[src/rtl/rvc_asap_5pl_fpga_in.sv]
// Board input front-end: synchronizes, polarity-corrects and debounces buttons and switches,
// and keeps sticky press flags plus a switch-change pulse. Macro RVC_FPGA_IN_DEBOUNCE_EN enables the counters.
module rvc_asap_5pl_fpga_in #(
    parameter int unsigned DEBOUNCE_CYCLES   = 500000,
    parameter bit          BUTTON_ACTIVE_LOW = 1'b1
) (
    input  logic       Clock,
    input  logic       Rst,
    input  logic       Button_0_Raw,
    input  logic       Button_1_Raw,
    input  logic [9:0] Switch_Raw,
    input  logic [1:0] PressClr,
    output logic       Button_0,
    output logic       Button_1,
    output logic [9:0] Switch,
    output logic       Button_0_Press,
    output logic       Button_1_Press,
    output logic       SwitchChange
);

    localparam int NCH = 12;

    // Channel order: bit0 Button_0, bit1 Button_1, bits 11:2 switches; pressed buttons read 1.
    logic [NCH-1:0] raw_s;
    logic [NCH-1:0] sync1_q;
    logic [NCH-1:0] stable_q;
    logic [NCH-1:0] stable_d;
    logic           press0_q;
    logic           press0_d;
    logic           press1_q;
    logic           press1_d;
    logic           sw_chg_q;
    logic           sw_chg_d;

    assign raw_s = {Switch_Raw, Button_1_Raw ^ BUTTON_ACTIVE_LOW, Button_0_Raw ^ BUTTON_ACTIVE_LOW};

`ifdef RVC_FPGA_IN_DEBOUNCE_EN
    localparam logic [19:0] CNT_MAX = 20'(DEBOUNCE_CYCLES - 1);

    logic [NCH-1:0] sync2_q;
    logic [19:0]    cnt_q [NCH];
    logic [19:0]    cnt_d [NCH];

    // Per-channel debounce: any disagreement must persist DEBOUNCE_CYCLES cycles to be accepted.
    always_comb begin
        stable_d = stable_q;
        for (int i = 0; i < NCH; i++) begin
            cnt_d[i] = 20'd0;
            if (sync2_q[i] == stable_q[i]) begin
                cnt_d[i] = 20'd0;
            end else if (cnt_q[i] == CNT_MAX) begin
                stable_d[i] = sync2_q[i];
                cnt_d[i]    = 20'd0;
            end else begin
                cnt_d[i] = cnt_q[i] + 20'd1;
            end
        end
    end

    // Two-flop synchronizer and debounce counters.
    always_ff @(posedge Clock or negedge Rst) begin
        if (!Rst) begin
            sync1_q <= '0;
            sync2_q <= '0;
            for (int i = 0; i < NCH; i++) begin
                cnt_q[i] <= 20'd0;
            end
        end else begin
            sync1_q <= raw_s;
            sync2_q <= sync1_q;
            for (int i = 0; i < NCH; i++) begin
                cnt_q[i] <= cnt_d[i];
            end
        end
    end
`else
    // Without counters the stable register doubles as the second synchronizer stage.
    always_comb begin
        stable_d = sync1_q;
    end

    // First synchronizer stage.
    always_ff @(posedge Clock or negedge Rst) begin
        if (!Rst) begin
            sync1_q <= '0;
        end else begin
            sync1_q <= raw_s;
        end
    end
`endif

    // Flag and pulse next-state; a new press wins over a simultaneous clear.
    always_comb begin
        press0_d = (stable_d[0] & ~stable_q[0]) | (press0_q & ~PressClr[0]);
        press1_d = (stable_d[1] & ~stable_q[1]) | (press1_q & ~PressClr[1]);
        sw_chg_d = |(stable_d[NCH-1:2] ^ stable_q[NCH-1:2]);
    end

    // Stable levels, sticky flags and the switch-change pulse.
    always_ff @(posedge Clock or negedge Rst) begin
        if (!Rst) begin
            stable_q <= '0;
            press0_q <= 1'b0;
            press1_q <= 1'b0;
            sw_chg_q <= 1'b0;
        end else begin
            stable_q <= stable_d;
            press0_q <= press0_d;
            press1_q <= press1_d;
            sw_chg_q <= sw_chg_d;
        end
    end

    assign Button_0       = stable_q[0];
    assign Button_1       = stable_q[1];
    assign Switch         = stable_q[NCH-1:2];
    assign Button_0_Press = press0_q;
    assign Button_1_Press = press1_q;
    assign SwitchChange   = sw_chg_q;

endmodule

[config.mk]
export PLATFORM = asap7
export DESIGN_NAME = rvc_asap_5pl_fpga_in
export DESIGN_NICKNAME = d
export VERILOG_FILES = /design/src/rtl/rvc_asap_5pl_fpga_in.sv
export SDC_FILE = /design/constraint.sdc
export NUM_CORES = 1
export LEC_CHECK = 0
export ABC_AREA = 0
export BUFFER_PORTS_ARGS = -buffer_cell BUFx2_ASAP7_75t_R
export CORE_AREA = 1 1 7.9 8.1
export CORNER = WC
export DETAILED_ROUTE_END_ITERATION = 10
export DIE_AREA = 0 0 8.9 9.1
export HOLD_SLACK_MARGIN = 5.0
export PLACE_DENSITY = 0.48
export SYNTH_ARGS = -nofsm -noshare
export SYNTH_HDL_FRONTEND = slang
export SYNTH_SLANG_ARGS = --single-unit
export TNS_END_PERCENT = 30
[constraint.sdc]
# times in ps, capacitances in fF
create_clock -name Clock -period 425 [get_ports Clock]
set_clock_uncertainty 10 [all_clocks]
set_input_delay 63.75 -clock Clock [delete_from_list [all_inputs] [get_ports Clock]]
set_output_delay 63.75 -clock Clock [all_outputs]
set_load 1 [all_outputs]
[asap7_excerpts/config.mk]
# Some lines of asap7/config.mk
# A value set with ?= is a default, which the design's own settings replace.
export DONT_USE_CELLS          = *x1p*_ASAP7* *xp*_ASAP7*
export DONT_USE_CELLS          += SDF* ICG*
export IO_PLACER_H             ?= M4
export IO_PLACER_V             ?= M5
export MIN_ROUTING_LAYER       ?= M2
export MIN_CLK_ROUTING_LAYER   ?= M4
export MAX_ROUTING_LAYER       ?= M7
[asap7_excerpts/tech.lef]
# Some lines of asap7/lef/asap7_tech_1x_201209.lef
LAYER M2
  TYPE ROUTING ;
  DIRECTION HORIZONTAL ;
  WIDTH 0.018 ;
  PITCH 0.045 0.036 ;
END M2
LAYER M3
  TYPE ROUTING ;
  DIRECTION VERTICAL ;
  PITCH 0.036 ;
  WIDTH 0.018 ;
END M3
LAYER M4
  TYPE ROUTING ;
  DIRECTION HORIZONTAL ;
  PITCH 0.048 ;
  WIDTH 0.024 ;
END M4
LAYER M5
  TYPE ROUTING ;
  DIRECTION VERTICAL ;
  PITCH 0.048 ;
  WIDTH 0.024 ;
END M5
LAYER M6
  TYPE ROUTING ;
  DIRECTION HORIZONTAL ;
  PITCH 0.064 ;
  WIDTH 0.032 ;
END M6
LAYER M7
  TYPE ROUTING ;
  DIRECTION VERTICAL ;
  PITCH 0.064 ;
  WIDTH 0.032 ;
  TYPE ROUTING ;
  DIRECTION VERTICAL ;
END M7
# Some lines of asap7/lef/asap7sc7p5t_28_R_1x_220121a.lef
SITE asap7sc7p5t
  CLASS CORE ;
  SIZE 0.054 BY 0.270 ;
END asap7sc7p5t
[asap7_excerpts/setRC.tcl]
# Some lines of asap7/setRC.tcl
# kohm/um and fF/um, for estimates until the routed wires are extracted.
set_layer_rc -layer M2 -resistance 4.62311E-02 -capacitance 1.84542E-01
set_layer_rc -layer M3 -resistance 3.63251E-02 -capacitance 1.53955E-01
set_layer_rc -layer M4 -resistance 2.03083E-02 -capacitance 1.89434E-01
set_layer_rc -layer M5 -resistance 1.93005E-02 -capacitance 1.71593E-01
set_layer_rc -layer M6 -resistance 1.18619E-02 -capacitance 1.76146E-01
set_layer_rc -layer M7 -resistance 1.25311E-02 -capacitance 1.47030E-01
set_wire_rc -signal -resistance 3.23151E-02 -capacitance 1.73323E-01
set_wire_rc -clock -resistance 5.13971E-02 -capacitance 1.44549E-01
[asap7_excerpts/cells.lib]
/* Parts of the Liberty data used for synthesis and timing (excerpt, values as in the source).
   Cells: for some kinds of gate, the type with the most total area after synthesis of run 1. It
   also covers part of the worst setup path after layout of run 1. Some of that path's arcs have
   their delay table, with only the index points near the path's slews and loads. Of an arc's
   conditions, only those that set its delay on the path are kept. Further tables are examples, with
   their first few index points only. Units and nominal conditions, the same in each file, are given
   once. Everything else is left out. */
/* asap7/lib/NLDM/asap7sc7p5t_AO_RVT_SS_nldm_211120.lib.gz */
library (asap7sc7p5t_AO_RVT_SS_nldm_211120) {
  delay_model : table_lookup;
  capacitive_load_unit (1,ff);
  leakage_power_unit : "1pW";
  time_unit : "1ps";
  voltage_unit : "1V";
  nom_temperature : 100;
  nom_voltage : 0.63;
  operating_conditions (PVT_0P63V_100C) {
    process : 1;
    temperature : 100;
    voltage : 0.63;
  }
  lu_table_template (delay_template_7x7_x1) {
    variable_1 : input_net_transition;
    variable_2 : total_output_net_capacitance;
  }
  cell (AO221x1_ASAP7_75t_R) {
    area : 0.1458;
    leakage_power () {
      value : 1552.65;
    }
    pin (Y) {
      direction : output;
      function : "(A1 * A2) + (B1 * B2) + (C)";
      max_capacitance : 46.08;
      timing () {
        related_pin : "C";
        timing_sense : positive_unate;
        timing_type : combinational;
        when : "(A1 * !A2 * B1 * !B2)";
        cell_fall (delay_template_7x7_x1) {
          index_1 ("5, 10, 20, 40");
          index_2 ("0.72, 1.44, 2.88");
          values ( \
            "44.5211, 50.0708, 59.1052", \
            "45.744, 51.2952, 60.3548", \
            "47.9478, 53.4969, 62.5718", \
            "52.3965, 57.9364, 67.005" \
          );
        }
      }
    }
    pin (A1) {
      direction : input;
      capacitance : 0.437155;
    }
    pin (A2) {
      direction : input;
      capacitance : 0.404668;
    }
    pin (B1) {
      direction : input;
      capacitance : 0.483656;
    }
    pin (B2) {
      direction : input;
      capacitance : 0.451061;
    }
    pin (C) {
      direction : input;
      capacitance : 0.447895;
    }
  }
}
/* asap7/lib/NLDM/asap7sc7p5t_INVBUF_RVT_SS_nldm_220122.lib.gz */
library (asap7sc7p5t_INVBUF_RVT_SS_nldm_211120) {
  cell (INVx1_ASAP7_75t_R) {
    area : 0.04374;
    leakage_power () {
      value : 707.158;
    }
    pin (Y) {
      direction : output;
      function : "!A";
      max_capacitance : 46.08;
    }
    pin (A) {
      direction : input;
      capacitance : 0.578766;
    }
  }
}
/* asap7/lib/NLDM/asap7sc7p5t_SEQ_RVT_SS_nldm_220123.lib */
library (asap7sc7p5t_SEQ_RVT_SS_nldm_220123) {
  lu_table_template (delay_template_7x7) {
    variable_1 : input_net_transition;
    variable_2 : total_output_net_capacitance;
  }
  power_lut_template (passive_power_template_7x1) {
    variable_1 : input_transition_time;
  }
  cell (DFFASRHQNx1_ASAP7_75t_R) {
    area : 0.37908;
    leakage_power () {
      value : 4004.39;
    }
    pin (QN) {
      direction : output;
      function : "IQN";
      max_capacitance : 46.08;
      timing () {
        related_pin : "CLK";
        timing_sense : non_unate;
        timing_type : rising_edge;
        cell_fall (delay_template_7x7) {
          index_1 ("40, 80");
          index_2 ("0.72, 1.44, 2.88");
          values ( \
            "92.7843, 102.134, 116.347", \
            "103.8, 113.186, 127.4" \
          );
        }
      }
    }
    pin (CLK) {
      direction : input;
      capacitance : 0.433982;
      internal_power () {
        when : "(!D * !RESETN * !SETN * !QN)";
        rise_power (passive_power_template_7x1) {
          index_1 ("5, 10");
          values ( \
            "0.212268, 0.210696" \
          );
        }
      }
    }
    pin (D) {
      direction : input;
      capacitance : 0.527811;
    }
    pin (RESETN) {
      direction : input;
      capacitance : 0.704025;
    }
    pin (SETN) {
      direction : input;
      capacitance : 1.02641;
    }
    ff (IQN,IQNN) {
      clear : "!SETN";
      clocked_on : "CLK";
      next_state : "!D";
      preset : "!RESETN";
    }
  }
}
/* asap7/lib/NLDM/asap7sc7p5t_SIMPLE_RVT_SS_nldm_211120.lib.gz */
library (asap7sc7p5t_SIMPLE_RVT_SS_nldm_211120) {
  lu_table_template (delay_template_7x7_x1) {
    variable_1 : input_net_transition;
    variable_2 : total_output_net_capacitance;
  }
  power_lut_template (power_template_7x7_x1) {
    variable_1 : input_transition_time;
    variable_2 : total_output_net_capacitance;
  }
  cell (OR4x1_ASAP7_75t_R) {
    area : 0.10206;
    pin (Y) {
      direction : output;
      function : "(A) + (B) + (C) + (D)";
      max_capacitance : 46.08;
      timing () {
        related_pin : "D";
        timing_sense : positive_unate;
        timing_type : combinational;
        cell_fall (delay_template_7x7_x1) {
          index_1 ("20, 40");
          index_2 ("0.72, 1.44");
          values ( \
            "59.705, 66.0229", \
            "62.8918, 69.2171" \
          );
        }
      }
    }
    pin (A) {
      direction : input;
      capacitance : 0.553988;
    }
    pin (B) {
      direction : input;
      capacitance : 0.50988;
    }
    pin (C) {
      direction : input;
      capacitance : 0.505853;
    }
    pin (D) {
      direction : input;
      capacitance : 0.524946;
    }
  }
  cell (OR5x1_ASAP7_75t_R) {
    area : 0.11664;
    pin (Y) {
      direction : output;
      function : "(A) + (B) + (C) + (D) + (E)";
      max_capacitance : 46.08;
      timing () {
        related_pin : "E";
        timing_sense : positive_unate;
        timing_type : combinational;
        cell_fall (delay_template_7x7_x1) {
          index_1 ("10, 20");
          index_2 ("0.72, 1.44");
          values ( \
            "71.802, 78.8959", \
            "73.7134, 80.7947" \
          );
        }
      }
    }
    pin (A) {
      direction : input;
      capacitance : 0.483058;
    }
    pin (B) {
      direction : input;
      capacitance : 0.434739;
    }
    pin (C) {
      direction : input;
      capacitance : 0.433194;
    }
    pin (D) {
      direction : input;
      capacitance : 0.434474;
    }
    pin (E) {
      direction : input;
      capacitance : 0.47167;
    }
  }
  cell (XOR2x2_ASAP7_75t_R) {
    area : 0.16038;
    leakage_power () {
      value : 3291.53;
    }
    pin (Y) {
      direction : output;
      function : "(A * !B) + (!A * B)";
      max_capacitance : 92.16;
      timing () {
        related_pin : "A";
        timing_sense : positive_unate;
        timing_type : combinational;
        when : "!B";
        cell_fall (delay_template_7x7_x1) {
          index_1 ("40, 80, 160");
          index_2 ("1.44, 2.88");
          values ( \
            "50.4115, 55.9178", \
            "61.8452, 67.5368", \
            "77.5574, 83.5765" \
          );
        }
      }
      internal_power () {
        related_pin : "B";
        when : "!A";
        rise_power (power_template_7x7_x1) {
          index_1 ("5, 10, 20");
          index_2 ("1.44, 2.88");
          values ( \
            "0.156537, 0.161325", \
            "0.155576, 0.160171", \
            "0.154277, 0.158689" \
          );
        }
      }
    }
    pin (A) {
      direction : input;
      capacitance : 0.847255;
    }
    pin (B) {
      direction : input;
      capacitance : 0.901156;
    }
  }
}
# Yosys cells after proc, flatten, opt, wreduce, memory -nomap -nowiden
# Cells that the tools add are included.
# totals
inputBits	16
reg_bits	27
wordCells	19
out_inout_bits	15
# classes
bitwise	13
reduce_logical	1
# op_table
cell	count
10-bit OR reduction	1
10-bit XOR	1
1-bit inverter	6
1-bit bitwise AND	4
1-bit bitwise OR	2

# Logic depth before layout (Yosys ltp)
# Gate-level depths: netlist of run 1.
# depth
word_depth	3
mapped_depth	4
depth_no_buf	4

# Worst setup path after synthesis of run 1
# Ideal clock, no wire load.
# synth_timing
path_type	flip-flop to flip-flop
startpoint	register stable_q[4]
endpoint	register sw_chg_q, in the netlist SwitchChange
path_slack_ps	91.1
t_arrival_ps	310.1
period_less_slack_ps	333.9
stages_incl_launch_ff	5
n_path_buf	0
cell_sequence	DFFASRHQNx1 > XOR2x2 > AO221x1 > OR5x1 > OR4x1
# synth_between
elab_chain_cells	2
# synth_rtl
item	line_no	source
start: declaration	26	logic [NCH-1:0] stable_q;
start signal: assignment	107	stable_q <= stable_d;
10-bit XOR	96	sw_chg_d = |(stable_d[NCH-1:2] ^ stable_q[NCH-1:2]);
10-bit OR reduction	96	
via sw_chg_d	33	logic sw_chg_d;
end signal: assignment	110	sw_chg_q <= sw_chg_d;
end: declaration	32	logic sw_chg_q;
# The timed path passes the listed nets, and every way through them passes these cells.

# Worst setup path after layout of run 1
# Ends and elaborated chain as after synthesis.

# Use of the excerpt's cells after synthesis of run 1
# synth_cell_usage
lib_cell	count	area_um2
DFFASRHQNx1	27	10.235
XOR2x2	8	1.283
INVx1	29	1.268
AO221x1	2	0.292
OR5x1	1	0.117
OR4x1	1	0.102
types not in the excerpt (2)	3	0.335
total	71	13.632

# Worst setup path after layout of run 1, arc by arc
# Loads are pin plus wire capacitance. Wire resistance can move a delay away from a plain table lookup.
# layout_launch
path_type	flip-flop to flip-flop
launch_clk_at_ps	73.1
# layout_arcs
lib_cell	arc	edges	wire_delay_in_ps	in_slew_ps	load_fF	cell_delay_ps	out_arrival_ps
DFFASRHQNx1	CLK -> QN	rise -> fall	0.0	64.3	1.62	110.5	183.7
XOR2x2	A -> Y	fall -> fall	0.1	46.8	0.55	48.9	232.7
AO221x1	C -> Y	fall -> fall	0.0	14.6	0.59	45.7	278.5
OR5x1	E -> Y	fall -> fall	0.1	17.6	0.66	72.6	351.2
OR4x1	D -> Y	fall -> fall	0.1	24.8	0.57	59.1	410.4
# layout_path_end
t_arrival_ps	410.4
required_time_ps	489.3
path_slack_ps	78.9

==> metrics.md, run 1 <==
| Metric | Value |
|---|---|
| Crit Path Max Fanout | `2` |
| Wire length on M3 | `98 um` |
| Hold depth | `4` |
| Top sig layer | `M5` |
| Terminating pin of the worst hold path | `stable_d[0]` |
| RSZ-0062 raised after global routing | `false` |
| Final setup fails | `0` |
| Seq cells post-synth | `27` |
| Vias in the first global route | `991` |
| CTS tree | `built` |
| Via count | `around 870` |
| Clock buffer count from CTS | `3` |
| WL M2 | `76 um` |
| Fin crit period | `around 350 ps` |
| Sw Share | `27.35%` |
| Worst Setup End Kind | `flop` |
| RePlAce Congestion | `0.5260` |
| Die ar. | `80.99 sq um` |
| Final Hold Viols | `0` |
| Starting DRT DRC Count | `44` |
| Core area | `48.14 sq um` |
| Max Slew Vio Count | `0` |
| # rows | `26` |
| Global-route wire length before repair | `374 um` |
| Count of cell types in the netlist | `8` |
| Startpoint Class | `flop` |
| Psw | `0.02472 mW` |
| Die W | `8.900 um` |
| Starting density of the core | `28.32%` |
| Pwr per Cell Area | `4329 nW/um^2` |
| Final wirelength | `212 um` |
| Setup_tns | `0 ps` |
| Synth Instances | `71` |
| Clock Sink Count | `27` |
| Worst r2r dst | `SwitchChange` |
| Worst slew margin | `43.37%` |
| Logic pwr share | `16.6%` |
| Max cap viols | `0` |
| Resized Gates After CTS | `0` |
| Reg power frac | `56.9%` |
| Worst slew pin tran | `181.2 ps` |
| Worst min path class | `in2reg` |
| Port Buffers | `30` |
| Synthesis-to-finish area growth | `53.16%` |
| Clk slew on worst S/H paths | `67 ps` |
| Post-CTS Hold Buffers | `29` |
| Most frequent cells in the layout | `63 x BUFx2, 29 x INVx1, 27 x DFFASRHQNx1, 27 x TIEHIx1, 8 x XOR2x2` |
| Share of layout cells above drive strength 1 | `44.38%` |
| Pin count of the biggest net entering global routing | `28` |
| Htree depth | `1` |
| M4 Wirelength | `between 20 and 30 um` |
| Reg2reg path depth | `4` |
| Post-synthesis sequential area ratio | `75.08%` |
| Drt wl/cell | `1.000 um` |
| Register-to-register setup slack | `79 ps` |
| Die height | `9.100 um` |
| Drt first pass iters | `3` |
| Total congestion overflow | `0` |
| CP Data Arrival Time | `410 ps` |
| Via density | `4.094` |
| Clock latency at the later pin of the worst-skew pair | `73 ps` |
| Status | `completed` |
| DR DRC count | `0` |
| Highest clock rate | `2889 MHz` |
| Layout Nets | `177` |
| GRT Total Usage | `3.719%` |
| HPWL Detailed | `162.5 um` |
| Routed Antenna Nets | `0` |
| Clock Power Share | `a little over a quarter` |
| Yosys warnings | `1` |
| Ant. Diodes | `0` |
| Power, Total | `0.09038 mW` |
| I/O Pins | `31` |
| Commonest non-fill, non-tap cell in the layout | `BUFx2` |
| Mapped Area | `13.63 sq um` |
| Leakage | `157.7 nW` |
| Crit Path Category | `reg2reg` |
| Origin of the worst min-delay path | `Button_0_Raw` |
| P_int | `0.06551 mW` |
| Final period util | `between 80% and 90%` |
| Worst Path Required | `approximately 490 ps` |
| Critical R2R Launch | `stable_q[4]` |
| CTS root buffer | `BUFx2` |
| Setup Buffers After CTS | `0` |
| Worst vdd ir | `1026 uV` |
| Syn avg cell area | `0.1920 sq um` |
| Clock Tree Buf Depth | `2` |
-- kinds of logic (layout without fill, tap and decap cells) --
| kind of cell | after synthesis | after routing | share of synthesized area [%] |
|---|---|---|---|
| buffers and inverters | 29 | 92 | 9.305 |
| DFF | 27 | 27 | 75.08 |
| xor gates and xnor gates | 8 | 8 | 9.412 |
| AOI/OAI and AO/OA | 4 | 4 | 4.278 |
| and+or+nand+nor | 2 | 2 | 1.604 |
| other | 1 | 27 | 0.3209 |
-- synth_stat cells --
cell          n  share of area, %
OR4x1         1              0.75
OR5x1         1              0.86
XOR2x2        8               9.4
TIEHIx1       1              0.32
OAI22x1       2               2.1
DFFASRHQNx1  27                75
INVx1        29               9.3
AO221x1       2               2.1
-- critical path, stage by stage (launching register included) --
cell         delay [ps]
DFFASRHQNx1         111
XOR2x2               49
AO221x1              46
OR5x1                73
OR4x1                59
-- flip-flops by register name, summed over array words and instances, names as in the netlist --
register and count:
SwitchChange 1, Button_1_Press 1, stable_q 12, stable_d 12, Button_0_Press 1
-- through the flow --
stage / cells / worst slack, ps / utilization [%] / cell area (sq um) / hold slack, ps
after global placement: 179 / 88.06 / 38.37 / 18.47 / 60.73
after detailed placement: 179 / 82.03 / 38.37 / 18.47 / 60.66
final: 212 / 78.91 / 43.37 / 20.88 / 16.66
after floorplan: 97 / 91.10 / - / 14.77 / 25.50
after CTS: 212 / 73.25 / 43.37 / 20.88 / 13.63
after global routing: 212 / 72.23 / 43.37 / 20.88 / 11.30
-- metal layers --
metal | global-route usage [%] | vias to the layer above
M3 | 7.469 | 45
M4 | 2.518 | 16
M2 | 6.560 | 459
M7 | 0 | -
M6 | 0 | 0
M1 | - | 348
M5 | 1.772 | 0
-- how the worst max path moves through the flow --
stage	startpoint	to	slack, ps	depth (start not counted)
floorplan	stable_q[4]	SwitchChange	91	4
global placement	stable_q[4]	SwitchChange	88	4
detailed placement	stable_q[4]	SwitchChange	82	4
CTS	stable_q[4]	SwitchChange	73	4
global route	stable_q[4]	SwitchChange	72	4
finish	stable_q[4]	SwitchChange	79	4
-- cell type report --
class	count	area, sq um
Clock buffer	4	0.2916
Fill cell	262	27.26
Inverter	29	1.268
Multi-Input combinational cell	14	2.085
Sequential cell	27	10.24
Tap cell	52	1.516
Tie cell	27	1.181
Timing Repair Buffer	59	4.301
-- power groups by stage --
stage	clock (mW)	sequential (mW)	combinational, mW
2_1_floorplan	0	0.0526	0.00629
3_5_place_dp	0	0.0529	0.0116
5_1_grt	0.0258	0.0517	0.0161
4_1_cts	0.0248	0.0515	0.0151
6_report	0.0239	0.0515	0.0150
3_3_place_gp	0	0.0528	0.0117
Note: power is estimated with default switching activity, not from simulation.
==> inputs of run 2 (changes only) <==
PLACE_DENSITY = 0.5   (was 0.48)
clock period = 286 ps   (was 425 ps; I/O delays follow)
==> run 2 against run 1 <==
Effect of this change: the flow now finishes with violations (setup timing); combinational power up 91%; utilization up 4.7 points; maximum frequency up 4.4%; die area unchanged; via count up 12%; register-to-register slack worse by 120 ps; routed wire length up 13%; worst hold slack better by 1.6 ps; clock power up 90%; sequential share of layout area down 4.8 points; largest power group unchanged; highest routed layer unchanged.
==> metrics.md, run 2 (synthesis gave the netlist of run 1 again) <==
| Metric | Value |
|---|---|
| Layout Utilization | `48.09% (+4.7 points)` |
| Clock latency at the later pin of the worst-skew pair | `75 ps (+2 ps)` |
| Final period util | `115.9% (+35 points)` |
| CP Data Arrival Time | `395 ps (-15 ps)` |
| Post-route insts no fill | `237 (+12%)` |
| Worst r2r dst | `SwitchChange` |
| Die W | `8.900 um (unchanged)` |
| Htree depth | `1 (unchanged)` |
| M3 Usage GRT | `9.469% (+2.0 points)` |
| GR Util M4 | `2.518% (unchanged)` |
| DR DRC count | `0 (unchanged)` |
| CP startpoint | `stable_q[4]` |
| CTS root buffer | `BUFx2` |
| Drt wl/cell | `1.013 um (+1.3%)` |
| Setup Slack @ Placement | `-38.24 ps (-120.3 ps)` |
| Cell breakdown of the critical path | `XOR2x2 > AO221x1 > OR5x1 > OR4x1` |
| Levels on crit path | `4 (unchanged)` |
| CP top delay family | `simple AND/OR/NAND/NOR gates` |
| M2 Use GR | `6.914% (+0.35 points)` |
| HPWL Detailed | `166.6 um (+2.5%)` |
| Worst path slowest cell | `DFFASRHQNx1` |
| Vias in the first global route | `1056 (+6.6%)` |
| Crit path capture | `SwitchChange` |
| Critical R2R Launch | `stable_q[4]` |
| Placed Area | `19.06 sq um (+3.2%)` |
| Leakage | `194.7 nW (+23%)` |
| Ant. Diodes | `0 (unchanged)` |
| Via count | `973 (+12%)` |
| Via density | `4.105 (+0.27%)` |
| Pin count of the biggest net entering global routing | `28 (unchanged)` |
| Reg2reg path depth | `4 (unchanged)` |
| Failing checks | `setup timing` |
| Highest clock rate | `3016 MHz (+4.4%)` |
| Clock buffer count from CTS | `3 (unchanged)` |
| Fin crit period | `331.6 ps (-14.49 ps)` |
| Placed Instances | `187 (+4.5%)` |
| Synthesis-to-finish area growth | `69.84%` |
| RSZ-0062 raised after global routing | `true` |
| Worst vdd ir | `2388 uV (+130%)` |
| Crit Path Category | `reg2reg` |
| Starting density of the core | `28.32% (unchanged)` |
| CTS tree | `built` |
| Core area | `48.14 sq um (unchanged)` |
| Worst Setup End Kind | `flop` |
| Worst slew pin tran | `179.7 ps (-1.482 ps)` |
| Max Slew Vio Count | `0 (unchanged)` |
| Final wirelength | `240 um (+13%)` |
| Clock Tree Buf Depth | `2 (unchanged)` |
| Port Buffers | `30 (unchanged)` |
| Starting DRT DRC Count | `24 (-45%)` |
| Startpoint Class | `flop` |
| GRT Total Usage | `4.224% (+0.50 points)` |
| Grt peak-use layer | `M3` |
| Final Hold Viols | `0 (unchanged)` |
| Status | `finished with violations` |
| Total congestion overflow | `0 (unchanged)` |
| Setup_tns | `-196.1 ps (-196.1 ps)` |
| Worst min path class | `in2async` |
| Global-route wire length before repair | `428 um (+14%)` |
| Clk slew on worst S/H paths | `69 ps (+2 ps)` |
| Max cap viols | `0 (unchanged)` |
| Pwr per Cell Area | `6494 nW/um^2 (+50%)` |
| Most frequent cells in the layout | `70 x BUFx2, 27 x DFFASRHQNx1, 27 x TIEHIx1` |
| # rows | `26 (unchanged)` |
| Die ar. | `80.99 sq um (unchanged)` |
| Register-to-register setup slack | `-46 ps (-125 ps)` |
| Crit-path max cell delay | `111 ps (about the same)` |
| Setup WS post-layout | `-45.61 ps (-124.5 ps)` |
| Buf+Inv Stages, Crit Path | `0 (unchanged)` |
| RePlAce Congestion | `0.5270 (+0.19%)` |
| Die height | `9.100 um (unchanged)` |
| Worst slew margin | `43.83% (+0.46 points)` |
| I/O Pins | `31 (unchanged)` |
| Final non-filler cell area | `23.15 sq um (+11%)` |
| Share of layout cells above drive strength 1 | `54.59% (+10 points)` |
| Worst Path Required | `350 ps (-140 ps)` |
| Crit Path Max Fanout | `2 (unchanged)` |
| Final setup fails | `15 (+15)` |
| Drt first pass iters | `4 (+1)` |
| Routed Antenna Nets | `0 (unchanged)` |
| Commonest non-fill, non-tap cell in the layout | `BUFx2` |
| Layout Nets | `202 (+14%)` |
| Clock Sink Count | `27 (unchanged)` |
run 2: timing repair:
| action | 4_1_cts | 5_1_grt |
|---|---|---|
| setup buffers | 1 | 1 |
| pin swaps | 0 | 1 |
| hold buffers | 44 | 0 |
| endpoints found under the hold margin | 41 | 0 |
| endpoints found under the setup margin | 15 | 15 |
| resized for setup | 21 | 1 |
run 2: metrics by stage:
| stage | power (mW) | hold slack [ps] |
|---|---|---|
| 4_1_cts | 0.1511 | 15.42 |
| 3_3_place_gp | 0.09710 | 39.71 |
| 5_1_grt | 0.1555 | 13.35 |
| 6_report | 0.1504 | 18.25 |
| 3_5_place_dp | 0.09727 | 39.79 |
| 2_1_floorplan | 0.08749 | 4.652 |
run 2: how the worst min path moves through the flow:
stage                   from        endpoint  slack [ps]  depth (start not counted)
2_1_floorplan            Rst  Button_0_Press           5                          0
3_3_place_gp   Switch_Raw[3]     stable_d[5]          40                          1
3_5_place_dp   Switch_Raw[3]     stable_d[5]          40                          1
4_1_cts         Button_0_Raw     stable_d[0]          15                          5
5_1_grt         Button_1_Raw     stable_d[1]          13                          5
6_report                 Rst     stable_q[5]          18                          3
run 2: final cells by class:
cell class	count	area [sq um]
sequential	27	10.24
tap	52	1.516
multi-input combinational	14	2.085
clock buffer	4	0.4228
fill	264	24.99
tie	27	1.181
inverter	29	1.341
timing repair buffer	84	6.371
run 2: worst min-delay path: cells and delay by family:
family                 cells  cell delay, ps
buffers and inverters      3             124
run 2: where the power goes:
group	leakage, nW	total, mW	internal [mW]	switching [mW]
registers	67.9	0.0764	0.0734	0.00296
clock network	7.07	0.0453	0.0201	0.0252
logic	120	0.0287	0.0175	0.0110
total	195	0.150	0.111	0.0392
run 2: layer usage:
metal / up-vias / routed length, um / share of wire (%)
M7: - / 0 / 0
M6: 0 / 0 / 0
M5: 0 / 13 / 5.4
M4: 16 / 19 / 7.9
M3: 45 / 123 / 51
M2: 514 / 83 / 35
M1: 398 / - / -
==> inputs of run 3 (changes only) <==
CAP_MARGIN = 5   (was unset)
CORE_AREA = 1 1 6.6 6.8   (was 1 1 7.9 8.1)
DIE_AREA = 0 0 7.6 7.8   (was 0 0 8.9 9.1)
PLACE_DENSITY = 0.7   (was 0.5)
==> run 3 against run 2 <==
Effect of this change: the flow still finishes with violations (setup timing); combinational power shrank 3%; design area decreased by 3.1%; flip-flop and latch count did not move; routed wire length increased by 0.83%; critical path type unchanged; via count decreased by 1.7%; global-route usage grew 1.3 points; largest cell class unchanged; largest power group unchanged.
==> metrics.md, run 3 (synthesis gave the netlist of run 1 again) <==
| Metric | Value |
|---|---|
| Setup WS post-layout | `-35.58 ps (+10.02 ps)` |
| Core area | `31.54 sq um (-34%)` |
| Leakage | `186.5 nW (-4.2%)` |
| Max Slew Vio Count | `0 (unchanged)` |
| Drt first pass iters | `2 (-2)` |
| Starting density of the core | `43.23% (+15 points)` |
| Critical R2R Launch | `stable_d[4]` |
| Worst min path class | `in2async` |
| Reg2reg path depth | `4 (unchanged)` |
| Die height | `7.800 um (-14%)` |
| Startpoint Class | `flop` |
| Clock Tree Buf Depth | `2 (unchanged)` |
| Clk slew on worst S/H paths | `64 ps (-6 ps)` |
| Total congestion overflow | `0 (unchanged)` |
| CTS tree | `built` |
| Crit Path Max Fanout | `2 (unchanged)` |
| CP startpoint | `stable_d[4]` |
| Clock latency at the later pin of the worst-skew pair | `74 ps (-2 ps)` |
| Drt wl/cell | `1.080 um (+6.7%)` |
| Starting DRT DRC Count | `11 (-54%)` |
| Max cap viols | `0 (unchanged)` |
| Setup Slack @ Placement | `-39.54 ps (-1.293 ps)` |
| HPWL Detailed | `171.2 um (+2.8%)` |
| Pin count of the biggest net entering global routing | `28 (unchanged)` |
| Via count | `956 (-1.7%)` |
| Worst slew margin | `45.31% (+1.5 points)` |
| GRT Total Usage | `5.497% (+1.3 points)` |
| Pwr per Cell Area | `6205 nW/um^2 (-4.5%)` |
| Status | `finished with violations` |
| Commonest non-fill, non-tap cell in the layout | `BUFx2` |
| CTS root buffer | `BUFx2` |
| Failing checks | `setup timing` |
| Port Buffers | `30 (unchanged)` |
| Final wirelength | `242 um (+0.83%)` |
| Crit path capture | `SwitchChange` |
| Die W | `7.600 um (-15%)` |
| Crit Path Category | `reg2reg` |
| Fin crit period | `321.6 ps (-10.02 ps)` |
| Power, Total | `0.1391 mW (-7.5%)` |
| Share of layout cells above drive strength 1 | `51.65% (-2.9 points)` |
| CP Data Arrival Time | `390 ps (-5 ps)` |
| Vias in the first global route | `1050 (-0.57%)` |
| Register-to-register setup slack | `-36 ps (+10 ps)` |
| Global-route wire length before repair | `416 um (-2.8%)` |
| Clock buffer count from CTS | `3 (unchanged)` |
| Final Hold Viols | `0 (unchanged)` |
| Htree depth | `1 (unchanged)` |
| Most frequent cells in the layout | `70 x BUFx2, 28 x INVx1, 27 x DFFASRHQNx1, 27 x TIEHIx1, 15 x BUFx3` |
| Worst slew pin tran | `175.0 ps (-4.726 ps)` |
| # rows | `21 (-19%)` |
| Layout Nets | `199 (-1.5%)` |
| Clock Sink Count | `27 (unchanged)` |
| DR DRC count | `0 (unchanged)` |
| Routed Antenna Nets | `0 (unchanged)` |
| RSZ-0062 raised after global routing | `true` |
| Worst Path Required | `355 ps (+5 ps)` |
| Worst r2r dst | `SwitchChange` |
| Final period util | `112.4% (-3.5 points)` |
| Ant. Diodes | `0 (unchanged)` |
| I/O Pins | `31 (unchanged)` |
| Die ar. | `59.28 sq um (-27%)` |
| Worst vdd ir | `4300 uV (+80%)` |
| RePlAce Congestion | `0.5429 (+3.0%)` |
| Synthesis-to-finish area growth | `64.50%` |
| Worst Setup End Kind | `flop` |
| Via density | `4.268 (+4.0%)` |
| Highest clock rate | `3110 MHz (+3.1%)` |
| Final setup fails | `9 (-6)` |
[run 3: cell types whose count changed in the layout (fill, tap and decap cells not counted), sizes merged]
cell and change:
BUF -3
[run 3: metrics by stage]
step	util (%)	instance area [sq um]	hold slack (ps)	setup TNS (ps)	cells
after detailed placement	59.04	18.62	39.80	-39.54	175
after floorplan	-	14.77	4.652	-31.71	97
after global placement	59.04	18.62	39.69	-32.65	175
after CTS	71.06	22.41	20.08	-131.3	224
final	71.10	22.42	21.52	-102.0	224
after global routing	71.10	22.42	16.81	-264.5	224
[run 3: worst max-delay path, stage by stage (launching register included)]
cell and delay (ps):
DFFASRHQNx1 110, XOR2x2 48, AO221x1 46, OR5x1 61, OR4x1 53
[run 3: power by group]
| part | leakage (nW) | internal, mW | total, mW | switching [mW] |
|---|---|---|---|---|
| Clock | 3.77 | 0.0111 | 0.0349 | 0.0238 |
| Sequential | 67.9 | 0.0734 | 0.0765 | 0.00301 |
| Combinational | 115 | 0.0169 | 0.0277 | 0.0107 |
| Total | 187 | 0.101 | 0.139 | 0.0375 |
[run 3: area by class of cell]
cell class / count / area [sq um]
clock buffer: 4 / 0.2916
timing repair buffer: 81 / 6.124
inverter: 29 / 1.283
sequential: 27 / 10.24
tap: 42 / 1.225
fill: 159 / 9.113
multi-input combinational: 14 / 2.085
tie: 27 / 1.181
[run 3: how the worst min path moves through the flow]
| stage | start | end | slack [ps] | cells after the start |
|---|---|---|---|---|
| 2_1_floorplan | Rst | Button_0_Press | 5 | 0 |
| 3_3_place_gp | Switch_Raw[9] | stable_d[11] | 40 | 1 |
| 3_5_place_dp | Switch_Raw[0] | stable_d[2] | 40 | 1 |
| 4_1_cts | Button_1_Raw | stable_d[1] | 20 | 5 |
| 5_1_grt | Button_1_Raw | stable_d[1] | 17 | 5 |
| 6_report | Rst | stable_d[9] | 22 | 3 |
[run 3: repair_timing]
item	in CTS	in global routing
setup buffers	1	0
setup endpoints to repair	15	16
hold buffers	44	0
pin swaps	1	2
gates resized for setup	15	1
hold endpoints to repair	41	0
[run 3: layer usage]
| metal | GRT usage, % | vias up | routed length, um |
|---|---|---|---|
| M7 | 0 | - | 0 |
| M6 | 0 | 0 | 0 |
| M5 | 2.622 | 0 | 13 |
| M4 | 2.963 | 17 | 24 |
| M3 | 12.49 | 45 | 128 |
| M2 | 8.890 | 502 | 76 |
| M1 | - | 392 | - |
